===== src/rtl/key_conditioner.sv =====
// key_conditioner: per-channel polarity normalisation, synchronizer, counter debouncer and
// registered press/release pulses. Optional auto-repeat on held keys via KEY_COND_AUTOREPEAT_EN.
module key_conditioner #(
    parameter int WIDTH           = 4,
    parameter int SYNC_STAGES     = 2,
    parameter int DEBOUNCE_CYCLES = 16,
    parameter bit ACTIVE_LOW      = 1'b1,
    parameter int REPEAT_DELAY    = 32,
    parameter int REPEAT_PERIOD   = 8
) (
    input  logic             clk,
    input  logic             reset,
    input  logic [WIDTH-1:0] data_in,
    output logic [WIDTH-1:0] level_out,
    output logic [WIDTH-1:0] press_pulse,
    output logic [WIDTH-1:0] release_pulse
);

    localparam int              CNT_W   = (DEBOUNCE_CYCLES > 1) ? $clog2(DEBOUNCE_CYCLES) : 1;
    localparam logic [CNT_W-1:0] CNT_MAX = CNT_W'(DEBOUNCE_CYCLES - 1);

`ifdef KEY_COND_AUTOREPEAT_EN
    localparam int RPT_SPAN = (REPEAT_DELAY > REPEAT_PERIOD) ? REPEAT_DELAY : REPEAT_PERIOD;
    localparam int RPT_W    = (RPT_SPAN > 1) ? $clog2(RPT_SPAN) : 1;
    // Down-counter reload values: a pulse fires when the counter has reached zero.
    localparam logic [RPT_W-1:0] RPT_DELAY_LD  = RPT_W'(REPEAT_DELAY - 1);
    localparam logic [RPT_W-1:0] RPT_PERIOD_LD = RPT_W'(REPEAT_PERIOD - 1);
`else
    // Repeat parameters have no function without the auto-repeat build.
    localparam int unused_repeat_cfg = REPEAT_DELAY + REPEAT_PERIOD;
`endif

    logic [WIDTH-1:0] w_norm;

    assign w_norm = ACTIVE_LOW ? ~data_in : data_in;

    for (genvar g = 0; g < WIDTH; g++) begin : g_ch
        logic [SYNC_STAGES-1:0] r_sync;
        logic                   r_stable;
        logic [CNT_W-1:0]       r_cnt;
        logic                   r_press;
        logic                   r_release;
        logic                   w_sync;
        logic                   w_accept;
        logic                   w_rise;
        logic                   w_fall;

        assign w_sync   = r_sync[SYNC_STAGES-1];
        assign w_accept = (w_sync != r_stable) && (r_cnt == CNT_MAX);
        assign w_rise   = w_accept &  w_sync;
        assign w_fall   = w_accept & ~w_sync;

        // NOTE: all state here uses non-blocking assignments so every flop samples pre-edge values.
        always_ff @(posedge clk) begin
            if (reset) begin
                // NOTE: sync flops clear to the normalised inactive value, so an idle pin yields no pulse.
                r_sync    <= '0;
                r_stable  <= 1'b0;
                r_cnt     <= '0;
                r_release <= 1'b0;
            end else begin
                r_sync <= {r_sync[SYNC_STAGES-2:0], w_norm[g]};
                if (w_sync == r_stable) begin
                    r_cnt <= '0;
                end else if (w_accept) begin
                    r_stable <= w_sync;
                    r_cnt    <= '0;
                end else begin
                    r_cnt <= r_cnt + 1'b1;
                end
                r_release <= w_fall;
            end
        end

`ifdef KEY_COND_AUTOREPEAT_EN
        logic [RPT_W-1:0] r_rpt;
        logic             w_repeat;

        // A release edge suppresses any repeat that would coincide with it.
        assign w_repeat = r_stable && !w_fall && (r_rpt == '0);

        always_ff @(posedge clk) begin
            if (reset) begin
                r_rpt   <= '0;
                r_press <= 1'b0;
            end else begin
                if (w_rise) begin
                    r_rpt <= RPT_DELAY_LD;
                end else if (!r_stable || w_fall) begin
                    r_rpt <= '0;
                end else if (w_repeat) begin
                    r_rpt <= RPT_PERIOD_LD;
                end else begin
                    r_rpt <= r_rpt - 1'b1;
                end
                r_press <= w_rise | w_repeat;
            end
        end
`else
        always_ff @(posedge clk) begin
            if (reset) begin
                r_press <= 1'b0;
            end else begin
                r_press <= w_rise;
            end
        end
`endif

        assign level_out[g]     = r_stable;
        assign press_pulse[g]   = r_press;
        assign release_pulse[g] = r_release;
    end

endmodule


===== config.mk =====
export PLATFORM = asap7
export DESIGN_NAME = key_conditioner
export DESIGN_NICKNAME = d
export VERILOG_FILES = /design/src/rtl/key_conditioner.sv
export SDC_FILE = /design/constraint.sdc
export NUM_CORES = 1
export LEC_CHECK = 0
export BUFFER_PORTS_ARGS = -buffer_cell BUFx3_ASAP7_75t_R
export CORE_AREA = 1 1 6.8 7
export CORNER = BC
export CTS_CLUSTER_DIAMETER = 10
export DETAILED_ROUTE_END_ITERATION = 10
export DIE_AREA = 0 0 7.8 8
export PLACE_DENSITY = 0.89
export SYNTH_ARGS = -nofsm -noshare
export SYNTH_HDL_FRONTEND = slang
export SYNTH_SLANG_ARGS = --single-unit

===== constraint.sdc =====
# times in ps, capacitances in fF
create_clock -name clk -period 330 [get_ports clk]
set_input_delay 16.5 -clock clk [delete_from_list [all_inputs] [get_ports clk]]
set_output_delay 16.5 -clock clk [all_outputs]
set_load 0.5 [all_outputs]

# Word level (Yosys, flattened, before mapping)
# Index checks and enable logic that the tools add are counted.
dict set report totals {
  reg_bits 36
  latchBits 0
  ramBits 0
  rom_bits 0
  in_bits 6
  mem_count 0
}
dict set report op_classes {
  addsub 4
  multipliers 0
  n_div 0
  magnitude_cmp 0
  n_eq_ne 12
  shifts 0
  muxes 0
  bitwise_logic 17
  reduce_logical 12
}
# operator count
set op_table {}
lappend op_table {{4-bit by 1-bit adder with 4-bit output (second input constant)} 4}
lappend op_table {{4-bit equality test (second input constant)} 4}
lappend op_table {{3-bit OR reduction} 4}
lappend op_table {{1-bit bitwise AND} 8}
lappend op_table {{1-bit inverter} 8}
lappend op_table {{2-bit AND reduction} 4}
lappend op_table {{1-bit equality test} 4}
lappend op_table {{1-bit logical AND} 4}
lappend op_table {{1-bit != test} 4}
lappend op_table {{4-bit inverter} 1}

# Longest topological paths before layout
# Gate-level depths: netlist (run 1).
dict set report depth {
  depth_word 3
  ltp_mapped 3
  mapped_depth_nobuf 3
}

# Worst setup path after synthesis (run 1)
# No wires, ideal clock.
dict set report synth_path {
  path_type {register to register}
  startpoint {reg g_ch[2].r_cnt[0]}
  endpoint {reg g_ch[2].r_press}
  arrival_time_ps 113.9
  setup_slack_ps 200.9
  stages_incl_launch_ff 4
  n_path_buf 0
  period_less_slack_ps 129.1
  path_cell_list {DFFHQNx1 OR4x2 NOR2x1 AND3x2}
}
dict set report synth_via {
  elab_chain_cells 3
}
# element line_no
set synth_rtl {}
lappend synth_rtl {{start: declaration} 40} ;# logic [CNT_W-1:0] r_cnt;
lappend synth_rtl {{start signal: assignment} 69} ;# r_cnt <= r_cnt + 1'b1;
lappend synth_rtl {{4-bit equality test} 49} ;# assign w_accept = (w_sync != r_stable) && (r_cnt == CNT_MAX);
lappend synth_rtl {{1-bit logical AND} 49}
lappend synth_rtl {{1-bit bitwise AND} 50} ;# assign w_rise = w_accept & w_sync;
lappend synth_rtl {{end signal: assignment} 104} ;# r_press <= w_rise;
lappend synth_rtl {{end: declaration} 41} ;# logic r_press;
# Every way passes these cells.
# A chain may end at the register's enable or synchronous reset.

# Final worst setup path (run 1)
dict set report layout_path {
  startpoint {reg g_ch[3].r_cnt[0]}
  endpoint {reg g_ch[3].r_release}
}
dict set report layout_via {
  elab_chain_cells 3
}
# element line_no
set layout_rtl {}
lappend layout_rtl {{start: declaration} 40}
lappend layout_rtl {{start signal: assignment} 69}
lappend layout_rtl {{4-bit equality test} 49}
lappend layout_rtl {{1-bit logical AND} 49}
lappend layout_rtl {{1-bit bitwise AND} 51} ;# assign w_fall = w_accept & ~w_sync;
lappend layout_rtl {{end signal: assignment} 71} ;# r_release <= w_fall;
lappend layout_rtl {{end: declaration} 42} ;# logic r_release;
# Every way passes these cells.

==> results.tsv, run 1 <==
metric	value	unit
firstDrtPassIters	2	
crit_chain	OR4x1, NOR2x1, AND3x2	
root_buffer	BUFx2	
r2r_end	g_ch[3].r_release$_SDFF_PP0_	
grt_max_degree	17	
use_m2	10.1	%
arrival	164	ps
r2r.worst_path.cells	3	
syn_to_final_growth	19.1	%
cp-end-kind	flop	
fp.dieArea	62.4	sq um
drt_iter0_markers	6	
drcViolationCount	0	
max_stage_delay	52	ps
htree_levels	2	
numCtsBuffers	5	
postCtsSetupBuffers	0	
finalMaxSlewViolations	0	
ys_ff_latch	36	
n_antenna_cell	0	
yosysUniqueCellTypes	15	
clockBufferDepth	2	
m3_wirelength	140	microns
globalRoute.totalOverflow	0	
r2r_slack	197	ps
fin_setup_tns	0	ps
hold_slack	6.29	ps
fin_skew	3.25	ps
crit_type	flop to flop	
cp.buffers_inverters	0	
syn_area_per_cell	0.141	sq um
setup.worst_path.start	g_ch[3].r_cnt[0]$_SDFF_PP0_	
regToRegStartpoint	g_ch[3].r_cnt[0]$_SDFF_PP0_	
grt_first_pass_wirelength	450	microns
synth_nets	145	
worst_pin_slew	40.8	ps
drive_above_1_share	39.3	%
pre_cts_ws	194	ps
io_buffers	17	
busiest_layer	M3	
crit_path_max_fanout	5	
worst-path-stages	3	
hold_path.class	input pin to flop	
m2Wirelength	87	microns
clk_latency	39	ps
layout_min_cycle_time	133	ps
startpoint_type	flop	
dr_wl_m4	21	microns
grt_pass1_vias	1102	
critical-path-slowest-cell	DFFHQNx1	
dieWidth	7.80	microns
num_vias	1131	
avgRoutedWirePerCell	1.28	microns
hold_viol	0	
via_per_inst	5.52	
synthAdderAreaFrac	0	%
wirelength	262	microns
ir_drop	0.00968	V
clkTransAtPathRegs	26	ps
boundaryPins	18	
max-slew-margin-rel	87.2	%
synthXorXnorAreaFrac	6.55	%
clock_sinks	36	
finalNetCount	168	
crit_family	simple AND/OR/NAND/NOR gates	
rows	21	
die_y	8	microns
gp_congestion	0.479	
start_util	60.3	%
ant_nets	0	
rsz0062_at_grt	false	
synth_area	19.6	sq um
synth_cells	139	
endpoint	g_ch[3].r_release$_SDFF_PP0_	
setup_ws	197	ps
leakagePower	14.1	nW
required	361	ps
setup_viol	0	
hpwl	185	microns
groute.usage.overall	5.68	%
cts_tree	built	
m3_usage	12.0	%
core	32.5	sq um
max_freq	7500	MHz
use_m4	3.39	%
synth_comb_area_leader	simple AND/OR/NAND/NOR gates	
ys_warn_count	1	
p_per_area	13800	nW/um^2
status	complete, no violations	
synth_compound_area_share	4.77	%
fin_crit_sh	40.4	%
cap_violations	0	
synth_seq_area_share	53.6	%
synth-simple-area-share	26.0	%
==> per-layer routing <==
layer  vias to the layer above  share of wire [%]
M7                           -                  0
M6                           0                  0
M3                          48                 53
M1                         479                  -
M5                           0                5.0
M2                         587                 33
M4                          17                8.0
==> placed cells by master, fill, tap and decap left out, types with 3 or more instances in the layout <==
master    instances
OR4x1             3
OA211x2           4
AND3x2            8
AND3x1           16
NAND2x1           8
XOR2x2            8
DFFHQNx1         36
NOR2x1           12
OR3x1             4
BUFx3            17
AND2x2            4
OAI21x1           4
BUFx2            18
INVx1            16
==> worst register-to-register path, stage by stage (launching register included) <==
cell and delay (ps):
DFFHQNx1 52, OR4x1 40, NOR2x1 14, AND3x2 21
==> logic make-up (layout without fill, tap and decap cells) <==
group | count (synthesis) | count (layout)
simple gates | 56 | 56
flops | 36 | 36
buf+inv | 31 | 55
compound gates | 8 | 8
xor+xnor | 8 | 8
==> through the flow <==
stage | instance area [sq um] | utilization [%] | instances | total power, W
global route | 23.3 | 71.9 | 205 | 0.000327
global placement | 21.3 | 65.5 | 184 | 0.000183
detailed placement | 21.3 | 65.5 | 184 | 0.000184
finish | 23.3 | 71.9 | 205 | 0.000321
floorplan | 19.6 | - | 139 | 0.000181
CTS | 23.3 | 71.9 | 205 | 0.000321
==> power by group <==
group / leakage, nW / total, W / internal (W) / switching (W)
Clock: 0.951 / 0.000140 / 0.0000827 / 0.0000577
Combinational: 7.24 / 0.0000132 / 0.00000730 / 0.00000589
Sequential: 5.91 / 0.000167 / 0.000165 / 0.00000209
==> Yosys cell counts <==
master,number,area [sq um]
AND2x2,4,0.350
AND3x1,16,1.40
AND3x2,8,0.816
BUFx2,14,1.02
DFFHQNx1,36,10.5
INVx1,16,0.700
INVx2,1,0.0583
NAND2x1,8,0.700
NOR2x1,12,1.05
OA211x2,4,0.467
OAI21x1,4,0.467
OR3x1,4,0.350
OR4x1,3,0.306
OR4x2,1,0.117
XOR2x2,8,1.28
==> what timing repair did <==
item                      4_1_cts  5_1_grt
gates resized for setup         0        0
hold buffers                   13        0
hold endpoints to repair        8        0
==> registers in the layout, summed over array words and instances (netlist names) <==
| register | count |
|---|---|
| g_ch.r_stable | 4 |
| g_ch.r_cnt | 16 |
| g_ch.r_sync | 8 |
| g_ch.r_press | 4 |
| g_ch.r_release | 4 |
==> layout make-up <==
type / instances / area (sq um)
clock buffer: 7 / 1.04
fill: 125 / 9.13
tap: 42 / 1.22
inverter: 17 / 0.758
clock inverter: 1 / 0.0729
multi-input combinational: 72 / 7.30
timing repair buffer: 30 / 2.43
sequential: 36 / 10.5
==> worst min path at each step <==
stage | startpoint | end | cells past startpoint
floorplan | data_in[0] | g_ch[0].r_sync[0]$_SDFF_PP0_ | 1
global placement | data_in[2] | g_ch[2].r_sync[0]$_SDFF_PP0_ | 2
detailed placement | data_in[0] | g_ch[0].r_sync[0]$_SDFF_PP0_ | 2
CTS | reset | g_ch[1].r_sync[1]$_SDFF_PP0_ | 3
global route | reset | g_ch[3].r_sync[1]$_SDFF_PP0_ | 3
finish | reset | g_ch[1].r_sync[1]$_SDFF_PP0_ | 3
Note: power is estimated with default switching activity, not from simulation.
==> run 2: changes to the inputs <==
CORE_AREA = 1 1 7.3 7.5   (was 1 1 6.8 7)
DIE_AREA = 0 0 8.3 8.5   (was 0 0 7.8 8)
PLACE_DENSITY = 0.82   (was 0.89)
clock period = 118 ps   (was 330 ps; I/O delays follow)
==> run 2 against run 1 <==
Net effect:
- critical endpoint is now level_out[2]
- largest cell class unchanged
- worst hold slack worse by 2.5 ps
- final area grew 15%
- flip-flop and latch count is the same
- the run now ends with negative setup slack unresolved
- via count up 13%
- count of clock-buffer cells in the layout increased by 1
- largest power group unchanged
==> results.tsv, run 2 (synthesized netlist as in run 1, its figures left out) <==
metric	value	unit	change
status	finished, violations left		
violations	negative setup slack		
fin_crit_sh	103	%	
drt_iter0_markers	19		+13
final_cell_mix	56 x BUFx3, 35 x DFFHQNx1, 21 x BUFx2		
avgRoutedWirePerCell	1.27	microns	-0.47%
power	0.000759	W	+140%
gp_congestion	0.481		+0.54%
via_per_inst	5.12		-7.3%
finalMaxSlewViolations	0		unchanged
cap_violations	0		unchanged
ant_nets	0		unchanged
rows	23		+9.5%
layout_min_cycle_time	122	ps	
multi_input_area	7.36	sq um	+0.80%
crit_type	flop to primary output		
grt_max_degree	17		unchanged
design_area	26.7	sq um	+15%
crit_family	flip-flops		
crit_path_max_fanout	2		-3
leakagePower	19.6	nW	+39%
dpl_cell_area	23.4	sq um	+10%
boundaryPins	18		unchanged
max_flop_register	g_ch.r_cnt		
dieWidth	8.30	microns	+6.4%
seqPwrFrac	61.4	%	+9.3 points
numCtsBuffers	5		unchanged
crit_chain	BUFx3, INVx2, BUFx3		
comb_power_share	6.4	%	+2.3 points
groute.usage.overall	5.98	%	+0.30 points
wirelength	318	microns	+21%
grt_pass1_vias	1273		+16%
clock_sinks	36		unchanged
clkTransAtPathRegs	23	ps	-3 ps
drive_above_1_share	53.4	%	+14 points
drcViolationCount	0		unchanged
hold_path.class	input pin to flop		
max-slew-margin-rel	86.9	%	-0.32 points
seqCellArea	10.5	sq um	+0.14%
setup_ws	-3.67	ps	-200 ps
worst_pin_slew	41.8	ps	+1.02 ps
layout.cells.most_common	BUFx3		
n_antenna_cell	0		unchanged
core	38.9	sq um	+20%
fillCellCount	181		+45%
fin_skew	2.73	ps	-0.523 ps
top_regs	g_ch.r_cnt: 16 flops, g_ch.r_sync: 8 flops		
hpwl	215	microns	+16%
fin_setup_tns	-35.1	ps	-35.1 ps
clockBufferDepth	2		unchanged
clk_latency	38	ps	about the same
cts_tree	built		
rsz0062_at_grt	true		
max_freq	8220	MHz	
startpoint_type	flop		
die_y	8.50	microns	+6.3%
ir_drop	0.00898	V	-7.2%
arrival	116	ps	-49 ps
cp-end-kind	primary output		
hold_slack	3.75	ps	-2.54 ps
p_per_area	28400	nW/um^2	+110%
grt_first_pass_wirelength	519	microns	+15%
switching_share	22.5	%	+2.0 points
power_switching	0.000170	W	+160%
p_int	0.000588	W	+130%
max_stage_delay	43	ps	-9 ps
hold_viol	0		unchanged
root_buffer	BUFx2		
setup_viol	16		+16
largest_reg_flops	16		unchanged
io_buffers	17		unchanged
start_util	50.3	%	-10 points
globalRoute.totalOverflow	0		unchanged
fp.dieArea	70.6	sq um	+13%
critical-path-slowest-cell	DFFHQNx1		
power.share.clock	32.3	%	-12 points
cp.buffers_inverters	3		+3
finalNetCount	209		+24%
cp_common_cell	BUFx3		
num_vias	1279		+13%
htree_levels	2		unchanged
syn_to_final_growth	36.4	%	
firstDrtPassIters	3		+1
required	112	ps	-249 ps
[run 2: cell count changes in the layout (fill, tap and decap cells not counted), moves of 3 or more]
cell and change:
INVx1 -3, INVx2 +3, BUFx3 +39, BUFx2 +3
[run 2: path summary, 6_finish.rpt]
check	slack, ps	depth (start not counted)	endpoint	start
worst min-delay path	4	4	g_ch[0].r_sync[0]$_SDFF_PP0_	reset
worst max register to register	-3	4	g_ch[0].r_cnt[3]$_SDFF_PP0_	g_ch[0].r_stable$_SDFFE_PP0P_
worst max-delay path	-4	3	level_out[2]	g_ch[2].r_stable$_SDFFE_PP0P_
worst min register to register	32	1	g_ch[3].r_sync[1]$_SDFF_PP0_	g_ch[3].r_sync[0]$_SDFF_PP0_
[run 2: timing repair]
action                                  in CTS  in global routing
hold endpoints to repair                    14                  0
endpoints found under the setup margin      17                 22
resized for setup                            5                  0
pin swaps                                    7                  2
hold buffers                                14                  0
setup buffers                                8                  9
[run 2: worst register-to-register path, stage delays in order (launching register included)]
cell      delay, ps
DFFHQNx1         43
BUFx3            15
XOR2x2           26
AND2x4           15
AND3x1           17
[run 2: per-stage QoR]
step           cells  setup slack (ps)  utilization (%)
3_5_place_dp     211             -16.9             60.2
5_1_grt          250             -8.53             68.7
6_report         250             -3.67             68.7
2_1_floorplan    139             -11.0                -
3_3_place_gp     211             -12.7             60.2
4_1_cts          241             -3.89             66.6
[run 2: routing by layer]
layer	vias to the layer above	wire length (microns)	GRT usage (%)
M4	17	21	2.80
M7	-	0	0
M5	0	10	2.18
M1	561	-	-
M3	46	171	13.6
M6	0	0	0
M2	655	115	10.5
[run 2: power groups by stage]
stage / registers, W / clock network, W / logic [W]
2_1_floorplan: 0.000486 / 0 / 0.0000203
3_3_place_gp: 0.000484 / 0 / 0.0000341
3_5_place_dp: 0.000484 / 0 / 0.0000348
4_1_cts: 0.000466 / 0.000246 / 0.0000468
5_1_grt: 0.000466 / 0.000259 / 0.0000503
6_report: 0.000466 / 0.000245 / 0.0000483
[run 2: cell type report]
| class | instances | area share, % |
|---|---|---|
| sequential | 36 | 39.4 |
| multi-input combinational | 72 | 27.6 |
| timing repair buffer | 71 | 22.7 |
| tap | 46 | 5.02 |
| inverter | 17 | 3.00 |
| clock buffer | 8 | 2.35 |
==> run 3: changes to the inputs <==
CORE_AREA = 1.2 1.2 7 7.2   (was 1 1 7.3 7.5)
DIE_AREA = 0 0 8.2 8.4   (was 0 0 8.3 8.5)
PLACE_DENSITY = 0.89   (was 0.82)
clock period = 140 ps   (was 118 ps; I/O delays follow)
==> run 3 against run 2 <==
Net effect:
- the run now ends clean
- sequential share of layout area increased by 3.7 points
- combinational power decreased by 27%
- total power decreased by 5.4%
- worst hold slack got worse by 0.62 ps
- core utilization increased by 6.5 points
- highest routed layer unchanged
- largest cell class unchanged
- via count decreased by 8.6%
- critical path type unchanged
- largest power group unchanged
==> results.tsv, run 3 (synthesized netlist as in run 1, its figures left out) <==
metric	value	unit	change
fin_setup_tns	0	ps	+35.1 ps
cp-end-kind	primary output		
start_util	60.3	%	+10 points
drive_above_1_share	44.1	%	-9.4 points
drcViolationCount	0		unchanged
fin_crit_sh	90.6	%	
htree_levels	2		unchanged
cap_violations	0		unchanged
groute.usage.overall	5.49	%	-0.49 points
via_per_inst	5.34		+4.3%
hold_path.class	input pin to flop		
clkTransAtPathRegs	24	ps	about the same
grt_pass1_vias	1195		-6.1%
n_antenna_cell	0		unchanged
io_buffers	17		unchanged
crit_type	flop to primary output		
status	complete, no violations		
layout_min_cycle_time	127	ps	
ant_nets	0		unchanged
comb_power_share	4.9	%	-1.5 points
startpoint_type	flop		
leakagePower	15.9	nW	-19%
max_freq	7880	MHz	
m2Wirelength	99	microns	-14%
rows	21		-8.7%
postCtsSetupBuffers	0		-8
clock_sinks	36		unchanged
setup_ws	13.1	ps	+16.8 ps
p_per_area	29400	nW/um^2	+3.5%
dr_wl_m4	14	microns	-33%
numCtsBuffers	5		unchanged
core	32.5	sq um	-17%
dieWidth	8.20	microns	-1.2%
worst_pin_slew	37.5	ps	-4.30 ps
final_cell_mix	36 x DFFHQNx1, 31 x BUFx3, 18 x BUFx2		
cts_tree	built		
fin_skew	2.62	ps	-0.109 ps
top_regs	g_ch.r_cnt: 16 flops, g_ch.r_sync: 8 flops		
wirelength	265	microns	-17%
pre_cts_ws	15.0	ps	+31.9 ps
seqPwrFrac	54.7	%	-6.7 points
hpwl	205	microns	-4.7%
firstDrtPassIters	2		-1
avgRoutedWirePerCell	1.21	microns	-4.9%
switching_share	20.5	%	-1.9 points
gp_congestion	0.456		-5.4%
fillCellCount	138		-24%
holdBufCountCts	13		-1
cts_resized	0		-5
fp.dieArea	68.9	sq um	-2.4%
layout.cells.most_common	DFFHQNx1		
clk_latency	38	ps	about the same
die_y	8.40	microns	-1.2%
max-slew-margin-rel	88.3	%	+1.3 points
setup_viol	0		-16
p_int	0.000570	W	-3.1%
crit_path_max_fanout	3		+1
power_switching	0.000147	W	-14%
syn_to_final_growth	24.6	%	
m3_wirelength	138	microns	-19%
hold_viol	0		unchanged
ir_drop	0.0207	V	+130%
boundaryPins	18		unchanged
clockBufferDepth	2		unchanged
grt_first_pass_wirelength	479	microns	-7.7%
rsz0062_at_grt	false		
finalNetCount	182		-13%
power.share.clock	40.3	%	+8.0 points
finalMaxSlewViolations	0		unchanged
drt_iter0_markers	9		-10
required	133	ps	+21 ps
largest_reg_flops	16		unchanged
root_buffer	BUFx2		
arrival	120	ps	+4 ps
grt_max_degree	17		unchanged
max_flop_register	g_ch.r_cnt		
globalRoute.totalOverflow	0		unchanged
num_vias	1169		-8.6%
## run 3: cell types whose count changed in the layout (fill, tap and decap cells not counted), sizes merged
cell / previous run / this run
BUF: 79 / 52
## run 3: critical path, stage by stage (launching register included)
cell      delay (ps)
DFFHQNx1          42
BUFx3             18
INVx1              9
BUFx3             13
## run 3: power groups by stage
stage / Combinational [W] / Clock [W] / Sequential (W)
floorplan: 0.0000171 / 0 / 0.000409
global placement: 0.0000268 / 0 / 0.000408
detailed placement: 0.0000273 / 0 / 0.000408
CTS: 0.0000352 / 0.000291 / 0.000393
global route: 0.0000370 / 0.000304 / 0.000393
finish: 0.0000354 / 0.000289 / 0.000393
## run 3: final timing paths
path	cells past startpoint	slack (ps)	startpoint	endpoint
setup / recovery	3	13	g_ch[3].r_stable$_SDFFE_PP0P_	level_out[3]
hold / removal	4	3	reset	g_ch[2].r_release$_SDFF_PP0_
setup reg to reg	3	18	g_ch[2].r_stable$_SDFFE_PP0P_	g_ch[2].r_cnt[2]$_SDFF_PP0_
hold reg to reg	1	33	g_ch[0].r_sync[0]$_SDFF_PP0_	g_ch[0].r_sync[1]$_SDFF_PP0_
## run 3: stage by stage
step	cells	power, W	hold WS (ps)	cell area, sq um	util, %
floorplan	139	0.000426	3.40	19.6	-
global placement	198	0.000435	14.6	22.5	69.3
detailed placement	198	0.000436	14.7	22.5	69.3
CTS	219	0.000718	2.78	24.4	75.2
global route	219	0.000735	1.14	24.4	75.2
finish	219	0.000717	3.13	24.4	75.2
## run 3: metal layers
layer  part of all wire [%]  vias to the layer above  global-route usage, %
M4                      5.3                       20                   2.50
M5                      4.5                        0                   3.04
M2                       37                      600                   10.1
M6                        0                        0                      0
M3                       52                       42                   11.4
M7                        0                        -                      0
M1                        -                      507                      -
## run 3: layout make-up
type	instances	area [sq um]	area share, %
clock buffer	8	0.948	3.89
multi-input combinational	72	7.30	29.9
tap	42	1.22	5.02
inverter	17	0.758	3.11
sequential	36	10.5	43.0
timing repair buffer	44	3.66	15.0
